This design was run with a modified .lib file in place of the original IHP SG13G2 PDK's. Gate delays, capacitances and power were changed (see the excerpt below), so these are not the results of the original IHP SG13G2. The PDK's .lef, .gds and wire RC files are unchanged.

### config.mk
export PLATFORM = ihp-sg13g2
export DESIGN_NAME = alu_control_unit_flat
export DESIGN_NICKNAME = d
export VERILOG_FILES = /design/src/rtl/cpu_pkg.sv /design/src/rtl/alu_control_unit_if.sv /design/src/rtl/control_decode.sv /design/src/rtl/alu_control_unit.sv /design/src/flat_wrapper.sv
export SDC_FILE = /design/constraint.sdc
export NUM_CORES = 1
export LEC_CHECK = 0
export ABC_AREA = 1
export BUFFER_PORTS_ARGS = -buffer_cell sg13g2_buf_2
export CAP_MARGIN = 25
export CORE_MARGIN = 35
export CORE_UTILIZATION = 30
export CTS_CLUSTER_DIAMETER = 150
export CTS_CLUSTER_SIZE = 5
export DETAILED_ROUTE_END_ITERATION = 12
export HOLD_SLACK_MARGIN = 0.03
export LIB_FILES = /design/modified/sg13g2_stdcell_typ_1p20V_25C.lib
export PLACE_DENSITY = 0.66
export SYNTH_ARGS = -nofsm -noshare
export SYNTH_HDL_FRONTEND = slang
export SYNTH_SLANG_ARGS = --single-unit
### constraint.sdc
create_clock -name clk -period 0.8 [get_ports clk]
set_input_delay 0.04 -clock clk [delete_from_list [all_inputs] [get_ports clk]]
set_output_delay 0.04 -clock clk [all_outputs]
set_load 0.1 [all_outputs]
### src/rtl/cpu_pkg.sv
// cpu_pkg: opcode encodings, control states, enable vector and opcode classing shared by the ALU control path
package cpu_pkg;
    localparam int IR_W = 32;
    localparam int OP_W = 5;
    localparam logic [OP_W-1:0] OP_ADD  = 5'b00011;
    localparam logic [OP_W-1:0] OP_SUB  = 5'b00100;
    localparam logic [OP_W-1:0] OP_SHR  = 5'b00101;
    localparam logic [OP_W-1:0] OP_SHL  = 5'b00110;
    localparam logic [OP_W-1:0] OP_ROR  = 5'b00111;
    localparam logic [OP_W-1:0] OP_ROL  = 5'b01000;
    localparam logic [OP_W-1:0] OP_AND  = 5'b01001;
    localparam logic [OP_W-1:0] OP_OR   = 5'b01010;
    localparam logic [OP_W-1:0] OP_ADDI = 5'b01011;
    localparam logic [OP_W-1:0] OP_ANDI = 5'b01100;
    localparam logic [OP_W-1:0] OP_ORI  = 5'b01101;
    localparam logic [OP_W-1:0] OP_MUL  = 5'b01110;
    localparam logic [OP_W-1:0] OP_DIV  = 5'b01111;
    localparam logic [OP_W-1:0] OP_NEG  = 5'b10000;
    localparam logic [OP_W-1:0] OP_NOT  = 5'b10001;
    localparam logic [OP_W-1:0] OP_NOP  = 5'b11001;
    localparam logic [OP_W-1:0] OP_HALT = 5'b11010;

    typedef enum logic [3:0] {RESET_S, T0, T1, T2, T3, T4, T5, T6, HALTED} state_t;

    typedef enum logic [2:0] {CL_R3, CL_IMM, CL_MD, CL_UN, CL_NOP, CL_HALT, CL_RSV} op_class_t;

    typedef struct packed {
        logic pc_out;
        logic mar_in;
        logic inc_pc;
        logic pc_in;
        logic read;
        logic mdr_in;
        logic mdr_out;
        logic ir_in;
        logic y_in;
        logic z_in;
        logic zlow_out;
        logic zhigh_out;
        logic hi_in;
        logic lo_in;
        logic c_out;
        logic gra;
        logic grb;
        logic grc;
        logic r_in;
        logic r_out;
    } ctrl_t;

    function automatic op_class_t op_class(input logic [OP_W-1:0] op);
        return (op inside {[OP_ADD:OP_OR]})   ? CL_R3  :
               (op inside {[OP_ADDI:OP_ORI]}) ? CL_IMM :
               (op inside {OP_MUL, OP_DIV})   ? CL_MD  :
               (op inside {OP_NEG, OP_NOT})   ? CL_UN  :
               (op == OP_NOP)                 ? CL_NOP :
               (op == OP_HALT)                ? CL_HALT : CL_RSV;
    endfunction
endpackage

### src/rtl/alu_control_unit_if.sv
// alu_control_unit_if: IR/memory handshake inputs and datapath enables between control unit and datapath
interface alu_control_unit_if #(
    parameter int IR_W = 32,
    parameter int OP_W = 5
);
    logic [IR_W-1:0] ir;
    logic            mem_ready;
    logic [OP_W-1:0] alu_op;
    logic pc_out, mar_in, inc_pc, pc_in, read, mdr_in, mdr_out, ir_in;
    logic y_in, z_in, zlow_out, zhigh_out, hi_in, lo_in, c_out;
    logic gra, grb, grc, r_in, r_out;
    logic run, illegal_op;

    modport master (
        input  ir, mem_ready,
        output alu_op, pc_out, mar_in, inc_pc, pc_in, read, mdr_in, mdr_out, ir_in,
               y_in, z_in, zlow_out, zhigh_out, hi_in, lo_in, c_out,
               gra, grb, grc, r_in, r_out, run, illegal_op
    );

    modport slave (
        output ir, mem_ready,
        input  alu_op, pc_out, mar_in, inc_pc, pc_in, read, mdr_in, mdr_out, ir_in,
               y_in, z_in, zlow_out, zhigh_out, hi_in, lo_in, c_out,
               gra, grb, grc, r_in, r_out, run, illegal_op
    );
endinterface

### src/rtl/control_decode.sv
// control_decode: combinational (state, opcode) to datapath enable vector
module control_decode import cpu_pkg::*; (
    input  state_t          state,
    input  logic [OP_W-1:0] op,
    output ctrl_t           en
);
    op_class_t cls;
    assign cls = op_class(op);
    always_comb begin
        en = '0;
        case (state)
            T0: begin
                en.pc_out = 1'b1;
                en.mar_in = 1'b1;
                en.inc_pc = 1'b1;
                en.z_in   = 1'b1;
            end
            T1: begin
                en.zlow_out = 1'b1;
                en.pc_in    = 1'b1;
                en.read     = 1'b1;
                en.mdr_in   = 1'b1;
            end
            T2: begin
                en.mdr_out = 1'b1;
                en.ir_in   = 1'b1;
            end
            T3: begin
                en.r_out = 1'b1;
                en.gra   = cls == CL_MD;
                en.grb   = cls != CL_MD;
                en.y_in  = cls != CL_UN;
                en.z_in  = cls == CL_UN;
            end
            T4: begin
                en.zlow_out = cls == CL_UN;
                en.gra      = cls == CL_UN;
                en.r_in     = cls == CL_UN;
                en.grb      = cls == CL_MD;
                en.grc      = cls == CL_R3;
                en.r_out    = cls == CL_R3 || cls == CL_MD;
                en.c_out    = cls == CL_IMM;
                en.z_in     = cls != CL_UN;
            end
            T5: begin
                en.zlow_out = 1'b1;
                en.lo_in    = cls == CL_MD;
                en.gra      = cls != CL_MD;
                en.r_in     = cls != CL_MD;
            end
            T6: begin
                en.zhigh_out = 1'b1;
                en.hi_in     = 1'b1;
            end
            default: ;
        endcase
    end
endmodule

### src/rtl/alu_control_unit.sv
// alu_control_unit: multi-cycle fetch/decode/execute sequencer for ALU-class instructions
module alu_control_unit import cpu_pkg::*; #(
    parameter int IR_W = 32,
    parameter int OP_W = 5
) (
    input logic clk,
    input logic clear,
    alu_control_unit_if.master bus
);
    state_t          state;
    logic [OP_W-1:0] op, op_q;
    logic            illegal_q;
    op_class_t       cls, cls_q;
    ctrl_t           en;

    assign op    = bus.ir[IR_W-1 -: OP_W];
    assign cls   = op_class(op);
    assign cls_q = op_class(op_q);

    // opcode is latched as IR loads so later ir changes cannot redirect the sequence
    always_ff @(posedge clk or negedge clear) begin
        if (!clear) begin
            state     <= RESET_S;
            op_q      <= '0;
            illegal_q <= 1'b0;
        end else begin
            illegal_q <= state == T2 && cls == CL_RSV;
            if (state == T2) op_q <= op;
            case (state)
                RESET_S: state <= T0;
                T0:      state <= T1;
                T1:      state <= bus.mem_ready ? T2 : T1;
                T2:      state <= (cls == CL_NOP || cls == CL_RSV) ? T0 :
                                  (cls == CL_HALT) ? HALTED : T3;
                T3:      state <= T4;
                T4:      state <= (cls_q == CL_UN) ? T0 : T5;
                T5:      state <= (cls_q == CL_MD) ? T6 : T0;
                T6:      state <= T0;
                default: ;
            endcase
        end
    end

    control_decode u_decode (
        .state (state),
        .op    (op_q),
        .en    (en)
    );

    assign bus.alu_op     = (state inside {T3, T4, T5, T6}) ? op : OP_ADD;
    assign bus.run        = state != RESET_S && state != HALTED;
    assign bus.illegal_op = illegal_q;
    assign bus.pc_out     = en.pc_out;
    assign bus.mar_in     = en.mar_in;
    assign bus.inc_pc     = en.inc_pc;
    assign bus.pc_in      = en.pc_in & bus.mem_ready;
    assign bus.read       = en.read;
    assign bus.mdr_in     = en.mdr_in;
    assign bus.mdr_out    = en.mdr_out;
    assign bus.ir_in      = en.ir_in;
    assign bus.y_in       = en.y_in;
    assign bus.z_in       = en.z_in;
    assign bus.zlow_out   = en.zlow_out;
    assign bus.zhigh_out  = en.zhigh_out;
    assign bus.hi_in      = en.hi_in;
    assign bus.lo_in      = en.lo_in;
    assign bus.c_out      = en.c_out;
    assign bus.gra        = en.gra;
    assign bus.grb        = en.grb;
    assign bus.grc        = en.grc;
    assign bus.r_in       = en.r_in;
    assign bus.r_out      = en.r_out;
endmodule

### src/flat_wrapper.sv
// flat-port wrapper written by rule: the top's interface ports become plain ports
module alu_control_unit_flat import cpu_pkg::*;
#(
    parameter int IR_W = 32,
    parameter int OP_W = 5
)
  (clk, clear, bus_ir, bus_mem_ready, bus_alu_op, bus_pc_out, bus_mar_in, bus_inc_pc, bus_pc_in, bus_read, bus_mdr_in, bus_mdr_out, bus_ir_in, bus_y_in, bus_z_in, bus_zlow_out, bus_zhigh_out, bus_hi_in, bus_lo_in, bus_c_out, bus_gra, bus_grb, bus_grc, bus_r_in, bus_r_out, bus_run, bus_illegal_op);
  alu_control_unit_if #(.IR_W(IR_W), .OP_W(OP_W)) bus_i ();
  input logic clk;
  input logic clear;
  input wire logic [$bits(bus_i.ir)-1:0] bus_ir;
  input wire logic [$bits(bus_i.mem_ready)-1:0] bus_mem_ready;
  output wire logic [$bits(bus_i.alu_op)-1:0] bus_alu_op;
  output wire logic [$bits(bus_i.pc_out)-1:0] bus_pc_out;
  output wire logic [$bits(bus_i.mar_in)-1:0] bus_mar_in;
  output wire logic [$bits(bus_i.inc_pc)-1:0] bus_inc_pc;
  output wire logic [$bits(bus_i.pc_in)-1:0] bus_pc_in;
  output wire logic [$bits(bus_i.read)-1:0] bus_read;
  output wire logic [$bits(bus_i.mdr_in)-1:0] bus_mdr_in;
  output wire logic [$bits(bus_i.mdr_out)-1:0] bus_mdr_out;
  output wire logic [$bits(bus_i.ir_in)-1:0] bus_ir_in;
  output wire logic [$bits(bus_i.y_in)-1:0] bus_y_in;
  output wire logic [$bits(bus_i.z_in)-1:0] bus_z_in;
  output wire logic [$bits(bus_i.zlow_out)-1:0] bus_zlow_out;
  output wire logic [$bits(bus_i.zhigh_out)-1:0] bus_zhigh_out;
  output wire logic [$bits(bus_i.hi_in)-1:0] bus_hi_in;
  output wire logic [$bits(bus_i.lo_in)-1:0] bus_lo_in;
  output wire logic [$bits(bus_i.c_out)-1:0] bus_c_out;
  output wire logic [$bits(bus_i.gra)-1:0] bus_gra;
  output wire logic [$bits(bus_i.grb)-1:0] bus_grb;
  output wire logic [$bits(bus_i.grc)-1:0] bus_grc;
  output wire logic [$bits(bus_i.r_in)-1:0] bus_r_in;
  output wire logic [$bits(bus_i.r_out)-1:0] bus_r_out;
  output wire logic [$bits(bus_i.run)-1:0] bus_run;
  output wire logic [$bits(bus_i.illegal_op)-1:0] bus_illegal_op;
  assign bus_i.ir = bus_ir;
  assign bus_i.mem_ready = bus_mem_ready;
  assign bus_alu_op = bus_i.alu_op;
  assign bus_pc_out = bus_i.pc_out;
  assign bus_mar_in = bus_i.mar_in;
  assign bus_inc_pc = bus_i.inc_pc;
  assign bus_pc_in = bus_i.pc_in;
  assign bus_read = bus_i.read;
  assign bus_mdr_in = bus_i.mdr_in;
  assign bus_mdr_out = bus_i.mdr_out;
  assign bus_ir_in = bus_i.ir_in;
  assign bus_y_in = bus_i.y_in;
  assign bus_z_in = bus_i.z_in;
  assign bus_zlow_out = bus_i.zlow_out;
  assign bus_zhigh_out = bus_i.zhigh_out;
  assign bus_hi_in = bus_i.hi_in;
  assign bus_lo_in = bus_i.lo_in;
  assign bus_c_out = bus_i.c_out;
  assign bus_gra = bus_i.gra;
  assign bus_grb = bus_i.grb;
  assign bus_grc = bus_i.grc;
  assign bus_r_in = bus_i.r_in;
  assign bus_r_out = bus_i.r_out;
  assign bus_run = bus_i.run;
  assign bus_illegal_op = bus_i.illegal_op;
  alu_control_unit #(.IR_W(IR_W), .OP_W(OP_W)) u_core (.clk(clk), .clear(clear), .bus(bus_i));
endmodule
### ihp-sg13g2_excerpts/config.mk
# From ihp-sg13g2/config.mk (excerpt)
# A value set with ?= is a default, which the design's own settings replace.
export DONT_USE_CELLS += \
sg13g2_lgcp_1 \
sg13g2_sighold \
sg13g2_slgcp_1 \
sg13g2_dfrbp_2
export IO_PLACER_V ?= Metal2
export IO_PLACER_H ?= Metal3
export MIN_ROUTING_LAYER    ?= Metal2
export MAX_ROUTING_LAYER    ?= Metal5
### ihp-sg13g2_excerpts/tech.lef
# From ihp-sg13g2/lef/sg13g2_tech.lef (excerpt)
LAYER Metal2
  TYPE ROUTING ;
  DIRECTION VERTICAL ;
  PITCH 0.48 ;
  WIDTH 0.20 ;
END Metal2
LAYER Metal3
  TYPE ROUTING ;
  DIRECTION HORIZONTAL ;
  PITCH 0.42 ;
  WIDTH 0.20 ;
END Metal3
LAYER Metal4
  TYPE ROUTING ;
  DIRECTION VERTICAL ;
  PITCH 0.48 ;
  WIDTH 0.20 ;
END Metal4
LAYER Metal5
  TYPE ROUTING ;
  DIRECTION HORIZONTAL ;
  PITCH 0.42 ;
  WIDTH 0.20 ;
END Metal5
# From ihp-sg13g2/lef/sg13g2_stdcell.lef (excerpt)
SITE CoreSite
  CLASS CORE ;
  SIZE 0.48 BY 3.78 ;
END CoreSite
### ihp-sg13g2_excerpts/setRC.tcl
# From ihp-sg13g2/setRC.tcl (excerpt)
# kohm/um and pF/um, for estimates until the routed wires are extracted.
set_layer_rc -layer Metal2 -resistance 2.53519E-03 -capacitance 1.69121E-04
set_layer_rc -layer Metal3 -resistance 1.54329E-03 -capacitance 1.82832E-04
set_layer_rc -layer Metal4 -resistance 6.31424E-04 -capacitance 1.66454E-04
set_layer_rc -layer Metal5 -resistance 6.84051E-04 -capacitance 8.57431E-05
set_wire_rc -signal -resistance 2.07259E-03 -capacitance 1.73072E-04
set_wire_rc -clock -resistance 2.48603E-03 -capacitance 1.44812E-04
### ihp-sg13g2_excerpts/modified/cells.lib
/* modified .lib (not the original values) */
/* An excerpt, not the whole library; the values are the modified ones that the flow read. It holds,
   for a selection of cell families, the type with the most instances after synthesis (run 1). It
   also covers part of the worst setup path after layout (run 1). Delay tables are given for some
   arcs of that path, cut to the rows and columns near its slews and loads. Where several tables fit
   an arc's edges, the slowest sets its delay; tables that set no delay on this path are left out.
   Further tables are examples, with their first few index points only. Everything else is left out.
   */
/* /design/modified/sg13g2_stdcell_typ_1p20V_25C.lib (modified) */
library (sg13g2_stdcell_typ_1p20V_25C) {
  delay_model : table_lookup;
  capacitive_load_unit (1,pf);
  leakage_power_unit : "1pW";
  time_unit : "1ns";
  voltage_unit : "1V";
  nom_voltage : 1.2;
  power_lut_template (POWER_7x7ds1) {
    variable_1 : input_transition_time;
    variable_2 : total_output_net_capacitance;
  }
  lu_table_template (TIMING_DELAY_7x7ds1) {
    variable_1 : input_net_transition;
    variable_2 : total_output_net_capacitance;
  }
  power_lut_template (passive_POWER_7x1ds1) {
    variable_1 : input_transition_time;
  }
  cell (sg13g2_a21oi_1) {
    area : 9.072;
    cell_leakage_power : 88.1473;
    pin (Y) {
      direction : "output";
      function : "!((A1*A2)+B1)";
      max_capacitance : 0.3;
      timing () {
        related_pin : "B1";
        timing_sense : negative_unate;
        timing_type : combinational;
        when : "(A1 * !A2)";
        cell_rise (TIMING_DELAY_7x7ds1) {
          index_1 ("0.0186, 0.0966");
          index_2 ("0.001, 0.0234");
          values ( \
            "0.0300912, 0.12096", \
            "0.0486025, 0.144921" \
          );
        }
      }
    }
    pin (A1) {
      direction : "input";
      capacitance : 0.00331531;
    }
    pin (A2) {
      direction : "input";
      capacitance : 0.00335444;
    }
    pin (B1) {
      direction : "input";
      capacitance : 0.00316612;
    }
  }
  cell (sg13g2_buf_1) {
    area : 7.2576;
    cell_leakage_power : 88.2536;
    pin (X) {
      direction : "output";
      function : "A";
      max_capacitance : 0.3;
    }
    pin (A) {
      direction : "input";
      capacitance : 0.00201442;
    }
  }
  cell (sg13g2_buf_8) {
    area : 23.5872;
    pin (X) {
      direction : "output";
      function : "A";
      max_capacitance : 2.4;
      timing () {
        related_pin : "A";
        timing_sense : positive_unate;
        timing_type : combinational;
        cell_rise (TIMING_DELAY_7x7ds1) {
          index_1 ("0.0186, 0.0966, 0.174");
          index_2 ("0.001, 0.1872");
          values ( \
            "0.0335222, 0.0772266", \
            "0.0562071, 0.100617", \
            "0.0709656, 0.116554" \
          );
        }
      }
    }
    pin (A) {
      direction : "input";
      capacitance : 0.00762354;
    }
  }
  cell (sg13g2_dfrbpq_1) {
    area : 48.9888;
    cell_leakage_power : 255.258;
    pin (Q) {
      direction : "output";
      function : "IQ";
      max_capacitance : 0.3;
    }
    pin (CLK) {
      direction : "input";
      capacitance : 0.0034621;
      internal_power () {
        rise_power (passive_POWER_7x1ds1) {
          index_1 ("0.0186, 0.0966");
          values ( \
            "0.00751182, 0.00724914" \
          );
        }
      }
    }
    pin (D) {
      direction : "input";
      capacitance : 0.00177452;
    }
    pin (RESET_B) {
      direction : "input";
      capacitance : 0.00635832;
    }
    ff (IQ,IQN) {
      clear : "RESET_B'";
      clocked_on : "CLK";
      next_state : "D";
    }
  }
  cell (sg13g2_dfrbpq_2) {
    area : 50.8032;
    pin (Q) {
      direction : "output";
      function : "IQ";
      max_capacitance : 0.6;
      timing () {
        related_pin : "CLK";
        timing_sense : non_unate;
        timing_type : rising_edge;
        cell_rise (TIMING_DELAY_7x7ds1) {
          index_1 ("0.0186, 0.0966");
          index_2 ("0.001, 0.0468, 0.078");
          values ( \
            "0.144032, 0.205751, 0.243211", \
            "0.176324, 0.238035, 0.275467" \
          );
        }
      }
    }
    pin (CLK) {
      direction : "input";
      capacitance : 0.00347382;
    }
    pin (D) {
      direction : "input";
      capacitance : 0.0017791;
    }
    pin (RESET_B) {
      direction : "input";
      capacitance : 0.0064134;
    }
    ff (IQ,IQN) {
      clear : "RESET_B'";
      clocked_on : "CLK";
      next_state : "D";
    }
  }
  cell (sg13g2_inv_1) {
    area : 5.4432;
    cell_leakage_power : 48.5125;
    pin (Y) {
      direction : "output";
      function : "!(A)";
      max_capacitance : 0.3;
    }
    pin (A) {
      direction : "input";
      capacitance : 0.00338359;
    }
  }
  cell (sg13g2_inv_2) {
    area : 7.2576;
    pin (Y) {
      direction : "output";
      function : "!(A)";
      max_capacitance : 0.6;
      timing () {
        related_pin : "A";
        timing_sense : negative_unate;
        timing_type : combinational;
        cell_rise (TIMING_DELAY_7x7ds1) {
          index_1 ("0.0186, 0.0966");
          index_2 ("0.001, 0.0468");
          values ( \
            "0.0168089, 0.079244", \
            "0.0316437, 0.119113" \
          );
        }
      }
    }
    pin (A) {
      direction : "input";
      capacitance : 0.00669636;
    }
  }
  cell (sg13g2_nand2_1) {
    area : 7.2576;
    cell_leakage_power : 34.1232;
    pin (Y) {
      direction : "output";
      function : "!(A*B)";
      max_capacitance : 0.3;
      internal_power () {
        related_pin : "B";
        rise_power (POWER_7x7ds1) {
          index_1 ("0.0186, 0.0966, 0.174");
          index_2 ("0.001, 0.0234, 0.039");
          values ( \
            "0.00118925, 0.0012792, 0.00126416", \
            "0.00109625, 0.00119621, 0.00119938", \
            "0.00116717, 0.00115861, 0.00118124" \
          );
        }
      }
    }
    pin (A) {
      direction : "input";
      capacitance : 0.00279935;
    }
    pin (B) {
      direction : "input";
      capacitance : 0.00288878;
    }
  }
  cell (sg13g2_nand2_2) {
    area : 10.8864;
    pin (Y) {
      direction : "output";
      function : "!(A*B)";
      max_capacitance : 0.6;
      timing () {
        related_pin : "B";
        timing_sense : negative_unate;
        timing_type : combinational;
        cell_fall (TIMING_DELAY_7x7ds1) {
          index_1 ("0.0186, 0.0966");
          index_2 ("0.001, 0.0468");
          values ( \
            "0.0301858, 0.119867", \
            "0.0516199, 0.153138" \
          );
        }
      }
    }
    pin (A) {
      direction : "input";
      capacitance : 0.00542387;
    }
    pin (B) {
      direction : "input";
      capacitance : 0.00554174;
    }
  }
  cell (sg13g2_nor2_1) {
    area : 7.2576;
    cell_leakage_power : 31.5109;
    pin (Y) {
      direction : "output";
      function : "!(A+B)";
      max_capacitance : 0.3;
      internal_power () {
        related_pin : "B";
        rise_power (POWER_7x7ds1) {
          index_1 ("0.0186, 0.0966, 0.174");
          index_2 ("0.001, 0.0234");
          values ( \
            "0.00199674, 0.00237021", \
            "0.00192217, 0.00214379", \
            "0.00205991, 0.00212402" \
          );
        }
      }
    }
    pin (A) {
      direction : "input";
      capacitance : 0.0031319;
    }
    pin (B) {
      direction : "input";
      capacitance : 0.00300663;
    }
  }
  cell (sg13g2_nor2_2) {
    area : 10.8864;
    pin (Y) {
      direction : "output";
      function : "!(A+B)";
      max_capacitance : 0.3;
      timing () {
        related_pin : "B";
        timing_sense : negative_unate;
        timing_type : combinational;
        cell_rise (TIMING_DELAY_7x7ds1) {
          index_1 ("0.0186, 0.0966, 0.174");
          index_2 ("0.0234, 0.039");
          values ( \
            "0.0605835, 0.0884347", \
            "0.0812776, 0.109754", \
            "0.0985839, 0.129579" \
          );
        }
      }
    }
    pin (A) {
      direction : "input";
      capacitance : 0.00597742;
    }
    pin (B) {
      direction : "input";
      capacitance : 0.00577245;
    }
  }
  cell (sg13g2_o21ai_1) {
    area : 9.072;
    cell_leakage_power : 51.9224;
    pin (Y) {
      direction : "output";
      function : "!((A1+A2)*B1)";
      max_capacitance : 0.3;
      timing () {
        related_pin : "A1";
        timing_sense : negative_unate;
        timing_type : combinational;
        cell_rise (TIMING_DELAY_7x7ds1) {
          index_1 ("0.0186, 0.0966, 0.174");
          index_2 ("0.001, 0.0234, 0.039");
          values ( \
            "0.0401049, 0.134176, 0.19859", \
            "0.057209, 0.153619, 0.218203", \
            "0.0683304, 0.170259, 0.235079" \
          );
        }
      }
    }
    pin (A1) {
      direction : "input";
      capacitance : 0.00273096;
    }
    pin (A2) {
      direction : "input";
      capacitance : 0.00270589;
    }
    pin (B1) {
      direction : "input";
      capacitance : 0.0025998;
    }
  }
  cell (sg13g2_xnor2_1) {
    area : 14.5152;
    cell_leakage_power : 153.866;
    pin (Y) {
      direction : "output";
      function : "!(A^B)";
      max_capacitance : 0.3;
      timing () {
        related_pin : "A";
        timing_sense : non_unate;
        timing_type : combinational;
        cell_rise (TIMING_DELAY_7x7ds1) {
          index_1 ("0.0186, 0.0966");
          index_2 ("0.001, 0.0234");
          values ( \
            "0.0359014, 0.123034", \
            "0.0540789, 0.144265" \
          );
        }
      }
    }
    pin (A) {
      direction : "input";
      capacitance : 0.00652128;
    }
    pin (B) {
      direction : "input";
      capacitance : 0.00590244;
    }
  }
}
(results with the modified .lib)
Yosys cells after proc, flatten, opt, wreduce, memory -nomap -nowiden
Index checks and enable logic that the tools add are counted.
{ "totals": {"ff_bits": 10, "input_bits": 35} }
{ "op_classes": {"n_lt_le_gt_ge": 8, "n_eq_ne": 28, "reduce_logical": 19, "n_mux": 33, "bitwise": 1} }
{ "op_table": {"columns": ["op", "n"], "rows": [
  ["3-bit two-way mux", 14],
  ["5-bit == test, second input constant", 8],
  ["4-bit case mux with 7 select lines", 1],
  ["5-bit by 4-bit == test with 1-bit output, second input constant", 4],
  ["5-bit by 4-bit less-or-equal comparator with 1-bit output, second input constant", 4],
  ["4-bit by 3-bit == test with 1-bit output, second input constant", 4],
  ["5-bit by 2-bit greater-or-equal comparator with 1-bit output, second input constant", 2],
  ["5-bit by 4-bit greater-or-equal comparator with 1-bit output, second input constant", 2],
  ["3-bit == test, second input constant", 3],
  ["4-bit by 2-bit == test with 1-bit output, second input constant", 2],
  ["2-bit two-way mux", 4],
  ["4-bit two-way mux", 2],
  ["1-bit case mux with 2 select lines", 4],
  ["2-bit nonzero test", 4],
  ["4-bit nonzero test", 2],
  ["7-bit nonzero test", 1],
  ["3-bit by 2-bit == test with 1-bit output, second input constant", 2],
  ["1-bit logical AND", 6],
  ["3-bit by 2-bit != test with 1-bit output, second input constant", 2],
  ["1-bit case mux with 3 select lines", 2],
  ["1-bit two-way mux", 5],
  ["5-bit two-way mux", 1],
  ["4-bit by 1-bit == test with 1-bit output, second input constant", 1],
  ["4-bit zero test", 1],
  ["6 further kinds", 8]
]} }

Longest topological paths before layout
Gate-level depths: netlist (run 1).
{ "logic_depth": {"depth_word": 11, "mapped_depth": 9} }

Cells and area by module
From an unflattened synthesis (run 1), not the netlist that was laid out.
{ "unflattened": {"hier_cells": 136, "area_unflattened_um2": 1507.8} }
{ "by_module_without_submodules": {"columns": ["module", "seq_area_each_um2", "n_inst", "area_per_inst_um2", "cells_each"], "rows": [
  ["alu_control_unit", 489.9, 1, 1070.5, 82],
  ["control_decode", 0.0, 1, 437.3, 54]
]} }

Worst setup path before layout (run 1)
Ideal clock, no wire load.
{ "synth_timing": {"path_type": "register to output", "from": "register u_core.state[2]", "to": "output bus_c_out", "stages_incl_launch_ff": 7, "slack_ns": -0.261, "arrival_time_ns": 1.021, "n_path_buf": 0, "path_cell_list": "dfrbpq_1 inv_4 nor2_2 nand2_2 inv_1 nand2_2 nor3_1"} }
{ "synth_between": {"elab_chain_len": 2} }
{ "synth_lines": {"columns": ["element", "line", "source"], "rows": [
  ["start: declaration", "alu_control_unit.sv:10", "state_t state;"],
  ["start signal: assignment", "alu_control_unit.sv:32", "T1: state <= bus.mem_ready ? T2 : T1;"],
  ["start signal: assignment", "alu_control_unit.sv:33", "T2: state <= (cls == CL_NOP || cls == CL_RSV) ? T0 :"],
  ["start signal: assignment", "alu_control_unit.sv:36", "T4: state <= (cls_q == CL_UN) ? T0 : T5;"],
  ["4-bit by 3-bit == test with 1-bit output", "control_decode.sv:11", "case (state)"],
  ["1-bit two-way mux", "control_decode.sv:11", null],
  ["end: declaration", "flat_wrapper.sv:28", "output wire logic [$bits(bus_i.c_out)-1:0] bus_c_out;"]
]} }
No other way between the ends.

Worst setup path after layout (run 1)
{ "layout_timing": {"from": "register u_core.state[2]", "to": "output bus_grb"} }
{ "layout_between": {"elab_chain_len": 2, "word_cells_on_any_way": 3} }
{ "layout_lines": {"columns": ["element", "line", "source"], "rows": [
  ["4-bit by 3-bit == test with 1-bit output", "control_decode.sv:11", null],
  ["1-bit case mux with 2 select lines (*)", "control_decode.sv:11", null],
  ["end: declaration", "flat_wrapper.sv:30", "output wire logic [$bits(bus_i.grb)-1:0] bus_grb;"]
]} }
Mark *: on every way between the ends. The rest lies on a longest branch, timed or not.

The excerpt's cells in the synthesized netlist (run 1)
{ "synth_cell_usage": {"columns": ["cell_type", "n", "total_area_um2"], "rows": [
  ["nor2_1", 43, 312.1],
  ["nand2_1", 20, 145.2],
  ["inv_1", 17, 92.5],
  ["o21ai_1", 15, 136.1],
  ["dfrbpq_1", 10, 489.9],
  ["nor2_2", 6, 65.3],
  ["a21oi_1", 6, 54.4],
  ["buf_1", 5, 36.3],
  ["nand2_2", 4, 43.5],
  ["inv_2", 4, 29.0],
  ["xnor2_1", 1, 14.5],
  ["other types (8)", 16, 165.1],
  ["all cells", 147, 1584.0]
]} }

Slew, load and delay along the final worst setup path (run 1)
With extracted wires. A load is pins plus wire; the timer also models wire resistance, so a delay can differ from the table's value at that load.
{ "layout_launch": {"path_type": "register to output", "launch_clock_arrival_ns": 0.0967} }
{ "layout_path_arcs": {"columns": ["cell_type", "arc", "edge_in_out", "wire_delay_in_ns", "input_transition_ns", "fanout", "load_pF", "arc_delay_ns", "t_out_ns"], "rows": [
  ["dfrbpq_2", "CLK -> Q", "rise -> rise", 0.0000, 0.0253, 3, 0.0262, 0.1806, 0.2773],
  ["inv_4", "A -> Y", "rise -> fall", 0.0003, 0.0556, 3, 0.0154, 0.0324, 0.3100],
  ["nor2_2", "B -> Y", "fall -> rise", 0.0002, 0.0219, 3, 0.0247, 0.0636, 0.3737],
  ["nand2_2", "B -> Y", "rise -> fall", 0.0003, 0.0717, 4, 0.0194, 0.0839, 0.4579],
  ["inv_2", "A -> Y", "fall -> rise", 0.0003, 0.0641, 2, 0.0104, 0.0413, 0.4996],
  ["a21oi_1", "A2 -> Y", "rise -> fall", 0.0001, 0.0333, 2, 0.0112, 0.0633, 0.5629],
  ["a21oi_1", "B1 -> Y", "fall -> rise", 0.0001, 0.0567, 1, 0.0107, 0.0794, 0.6424],
  ["buf_8", "A -> X", "rise -> rise", 0.0001, 0.0779, 1, 0.1044, 0.0740, 0.7165]
]} }
{ "layout_path_end": {"arrival_time_ns": 0.7186, "required_time_ns": 0.7600, "slack_ns": 0.0414} }

(results with the modified .lib)
==> results of run 1 <==
[repair_timing]
item	4_1_cts	5_1_grt
gates resized for setup	5	13
setup endpoints to repair	4	10
pin swaps	0	2
setup buffers	0	2
[state kept, by name (all words and copies together) (netlist names)]
name / flops
u_core.state: 4
u_core.op_q: 5
u_core.bus.illegal_op: 1
[cell usage after synthesis]
cell,n,area [µm²]
nor2_1,43,312
nand2_1,20,145
inv_1,17,92.5
o21ai_1,15,136
dfrbpq_1,10,490
a21oi_1,6,54.4
nor2_2,6,65.3
buf_1,5,36.3
inv_2,4,29.0
nand2_2,4,43.5
nor3_1,4,36.3
nor2b_2,3,38.1
inv_4,2,21.8
nand3_1,2,18.1
nor2b_1,2,18.1
a21o_1,1,12.7
buf_2,1,9.07
nor4_1,1,10.9
xnor2_1,1,14.5
[report_power, final]
part	switching, µW	total (µW)	internal [µW]
Sequential	5.28	442	437
Clock	115	252	137
Combinational	71.5	95.2	23.7
Total	192	790	598
[how the worst max path moves through the flow]
| stage | startpoint | end | cells after the start | slack [ps] |
|---|---|---|---|---|
| 3_5_place_dp | u_core.state[2] | bus_gra | 8 | 80 |
| 5_1_grt | u_core.op_q[2] | bus_grb | 7 | -30 |
| 6_report | u_core.state[2] | bus_grb | 7 | 40 |
| 2_1_floorplan | u_core.state[2] | bus_r_out | 6 | -110 |
| 4_1_cts | u_core.state[2] | bus_gra | 8 | -3 |
| 3_3_place_gp | u_core.state[2] | bus_gra | 8 | 80 |
[worst max-delay path, stage by stage, from the launching register on]
cell	delay, ps
dfrbpq_2	180
inv_4	30
nor2_2	60
nand2_2	80
inv_2	40
a21oi_1	60
a21oi_1	80
buf_8	70
[stage by stage]
stage / utilization / hold WS [ps] / area [µm²] / TNS (ps)
floorplan: - / 114 / 1620 / -360
global placement: 0.385 / 180 / 1900 / 0
detailed placement: 0.385 / 181 / 1900 / 0
CTS: 0.401 / 76.3 / 1980 / -3.26
global route: 0.417 / 83.1 / 2060 / -32.0
finish: 0.417 / 79.4 / 2060 / 0
[cell families after synthesis]
kind of cell,share of synthesized area
DFF,0.309
xor gates and xnor gates,0.00916
and+or+nand+nor,0.434
AOI/OAI and AO/OA,0.128
buffers and inverters,0.119
[final cells by class]
type	instances	area share
Clock buffer	4	0.0247
Multi-Input combinational cell	108	0.457
Inverter	23	0.0741
Timing Repair Buffer	39	0.202
Sequential cell	10	0.242
[metal layers]
layer   vias up  global-route usage
Metal3       17              0.0493
Metal2      429              0.0574
Metal1      528                   -
Metal4        0                   0
Metal5        -                   0
==> results.md, run 1 <==
- Launch point of the worst reg-to-reg path: u_core.state[1]
- Clock buffer depth: 2
- CP arrival: around 720 ps
- # port buffers: 34
- Period Utilization, post-route: 0.948
- Overflow after GRT: 0
- P&R area growth vs syn: 29.8%
- GRT Overall Usage: 0.0265
- Drt pass-1 iters: 4
- Root buf cell: buf_4
- Largest net degree at the start of global routing: 9
- Synthesized netlist cell count: around 150
- TritonCTS buffer count: 3
- Crit end category: output pin
- P per Cell Area: approximately 380 nW/µm²
- Vias in the first global route: 977
- Setup crit start kind: flop
- Cells after DPL: 178
- Starting Density: 0.321
- Metal4 Routed Length: approximately 73 µm
- Worst hold path type: in2async
- Vias per inst: ~5.3
- N_diodes: 0
- Post-Synthesis Net Count: ~180
- Multi-input gate area: approximately 940 µm²
- First-pass GRT wire length: approximately 6000 µm
- Worst setup margin: 41.4 ps
- Max_cap viols: 0
- Die W: between 100 and 150 µm
- Die Ht: 143 µm
- H-tree levels: 1
- Worst IR drop on VDD: 0.00333 V
- Core Area: about 4900 µm²
- Worst slew pin tran: roughly 140 ps
- Critical path class: reg2out
- Setup slack after placement: 82.4 ps
- Final hold violation count: 0
- Status: completed
- Antenna Nets Post-Route: 0
- Worst Clk Skew: roughly 0.64 ps
- Mean post-synth cell area: between 10 and 15 µm²
- Tmin final: about 760 ps
- Share of cells above drive strength 1: 0.391
- Leakage power: roughly 0.095 µW
- DR WL/cell: ~22 µm
- I/O pin count: between 60 and 70
- Detailed-route via count: about 970
- Max-fanout violation count: 0
- Synthesized area: ~1600 µm²
- Post-synthesis cell type count: 19
- Initial DRC count: 36
- R2R Setup Slk: about 100 ps
- Sequential fraction of the synthesis area: 0.309
- Commonest non-fill, non-tap cell in the layout: nor2_1
- Detail Placement HPWL: 3470 µm
- Reg-to-Reg End: u_core.state[0]
- WL final: a little over 4000 µm
- CP max FO: 4
- DIE AREA: around 20000 µm²
- Number of synthesized register bits: 10
- RSZ-0062 raised after global routing: true
- Commonest cells after routing, fill and taps aside: 39 x nor2_1, 26 x buf_2, 18 x nand2_1
- Worst slew margin: 0.944
- Fin. max-slew vios: 0
- TritonCTS clock tree: built
- Row count: 18
- Wl on Metal2: 1870 µm
- R2r worst-path depth: 8
- GPL Wtd Cong: around 0.53
- Remaining DRCs: 0
- Yosys warns: 1
- Fillers: ~340
- Endpoints failing setup: 0
- Tapcell Cnt: 0
- Worst-path clk slew: around 30 ps
- Power Total: a little under 800 µW
- Metal3 wire len: about 2100 µm
- Final std cells w/o fill: approximately 180
- # clock sinks: 10
- CP Data Required Time: 760 ps
- FF/Latch Area: just under 500 µm²
- Later-pin clock latency in the skew report: approximately 100 ps
- # nets final: 220
- Top layer in use: Metal4
- Max Freq: 1.32 GHz
- Initial antenna violation count: 0
- Post-CTS Hold Buffers: 0
No activity file was read; power rests on OpenSTA's default activity.
==> run 2: changes to the inputs <==
--- a/config.mk
+++ b/config.mk
@@ -13,6 +13,7 @@
 export CTS_CLUSTER_DIAMETER = 150
 export CTS_CLUSTER_SIZE = 5
 export DETAILED_ROUTE_END_ITERATION = 12
+export GPL_TIMING_DRIVEN = 0
 export HOLD_SLACK_MARGIN = 0.03
 export LIB_FILES = /design/modified/sg13g2_stdcell_typ_1p20V_25C.lib
 export PLACE_DENSITY = 0.66
(results with the modified .lib)
==> results.md, run 2 (synthesis gave the netlist of run 1 again) <==
- Share of cells above drive strength 1: 0.401
- # nets final: approximately 230
- Period Utilization, post-route: 0.947
- Endpoints failing setup: 0
- Remaining DRCs: 0
- GPL Wtd Cong: ~0.53
- Vias in the first global route: 1010
- # clock sinks: 10
- Antenna Nets Post-Route: 0
- TritonCTS buffer count: 3
- Worst slew pin tran: roughly 160 ps
- Top reg by flops: u_core.op_q
- Max_cap viols: 0
- Final hold violation count: 0
- H-tree levels: 1
- Initial antenna violation count: 0
- Die W: 143 µm
- Status: completed
- Detailed-route via count: 973
- DR WL/cell: around 21 µm
- Fin area: about 2100 µm²
- Clock buffer depth: 2
- Setup TNS: 0 ps
- Max FFs per register: 5
- Worst IR drop on VDD: around 0.0022 V
- Root buf cell: buf_4
- Worst slew margin: 0.936
- GRT Overall Usage: 0.0270
- Slowest cell on crit path: dfrbpq_2
- Final Util: 0.424
- Commonest non-fill, non-tap cell in the layout: nor2_1
- Commonest cells after routing, fill and taps aside: 39 x nor2_1, 31 x buf_2, 18 x nand2_1
- Max-fanout violation count: 0
- First-pass GRT wire length: roughly 6100 µm
- Die Ht: 143 µm
- Post-CTS Hold Buffers: 0
- Core Area: between 4000 and 5000 µm²
- Detail Placement HPWL: around 3500 µm
- Worst-path clk slew: 30 ps
- Leakage power: approximately 0.094 µW
- Most used cell, CP: nor2_2
- # port buffers: 34
- Tmin final: about 760 ps
- Power Total: just under 800 µW
- CP max FO: 4
- DIE AREA: between 20000 and 25000 µm²
- WL final: just over 4000 µm
- P&R area growth vs syn: 32.0%
- Starting Density: 0.321
- TritonCTS clock tree: built
- CP arrival: 720 ps
- CP Data Required Time: roughly 760 ps
- Tapcell Cnt: 0
- Fin. max-slew vios: 0
- Crit end category: output pin
- Buf/Inv on CP: 2
- RSZ-0062 raised after global routing: false
- I/O pin count: 62
- Later-pin clock latency in the skew report: 100 ps
- Worst Clk Skew: ~0.4 ps
- Initial DRC count: 20
- CP max stage delay: ~180 ps
- N_diodes: 0
- Critical path class: reg2out
- Vias per inst: between 5 and 6
- Worst hold path type: in2async
- Largest net degree at the start of global routing: 9
- Crit path cell chain: inv_4, nor2_2, nand2_2, nor2_1, nor2_2, nor2_2, a21o_2, buf_4
- Drt pass-1 iters: 4
- P per Cell Area: between 300 and 400 nW/µm²
- Setup crit start kind: flop
- Row count: 18
- Max Freq: 1.32 GHz
- Crit path max-delay family: simple AND/OR/NAND/NOR gates
- Area after DPL: between 1500 and 2000 µm²
- Overflow after GRT: 0
run 2: changes by cell type in the layout (fill, tap and decap cells not counted), sizes merged:
cell / before / now
buf: 43 / 51
run 2: final timing paths:
path / from / end / slack [ps] / cells after the start
setup / recovery: u_core.state[2] / bus_gra / 40 / 8
hold / removal: clear / u_core.state[1] / 80 / 1
setup reg to reg: u_core.state[1] / u_core.state[0] / 100 / 7
hold reg to reg: u_core.op_q[0] / u_core.op_q[0] / 240 / 2
max in group asynchronous: clear / u_core.op_q[0] / 530 / 2
min in group clk: bus_ir[30] / u_core.op_q[3] / 80 / 3
run 2: metrics by stage:
step | setup slack, ps | hold slack (ps) | instances
2_1_floorplan | -113 | 114 | 147
3_3_place_gp | 82.4 | 179 | 181
3_5_place_dp | 84.7 | 180 | 183
4_1_cts | -0.588 | 77.7 | 187
5_1_grt | 0.798 | 74.3 | 192
6_report | 42.7 | 77.9 | 192
run 2: repair_timing:
action | CTS | global route
endpoints found under the setup margin | 4 | 11
gates resized for setup | 5 | 11
setup buffers | 0 | 5
pin swaps | 0 | 2
run 2: cell type report:
class / instances / area, µm²
fillers: 332 / 2840
multi-input cells: 108 / 940
flip-flops and latches: 10 / 501
repair buffers: 41 / 403
inverters: 23 / 149
clock buffers: 4 / 50.8
plain buffers: 6 / 47.2
run 2: power breakdown:
| part | total (µW) | switching [µW] | internal [µW] |
|---|---|---|---|
| clock network | 256 | 119 | 137 |
| registers | 442 | 5.02 | 437 |
| logic | 95.0 | 71.2 | 23.7 |
run 2: worst register-to-register path, delay by kind of cell (launching register included):
family / cells / stage delay [ps]
flip-flops: 1 / 190
AO/OA/AOI/OAI: 1 / 90
AND/OR/NAND/NOR: 6 / 320
run 2: per-layer routing:
layer / share of wire / up-vias / routed length, µm / GRT usage
Metal1: - / 544 / - / -
Metal2: 0.46 / 419 / 1860 / 0.0577
Metal3: 0.53 / 10 / 2170 / 0.0507
Metal4: 0.012 / 0 / 49 / 0
Metal5: 0 / - / 0 / 0
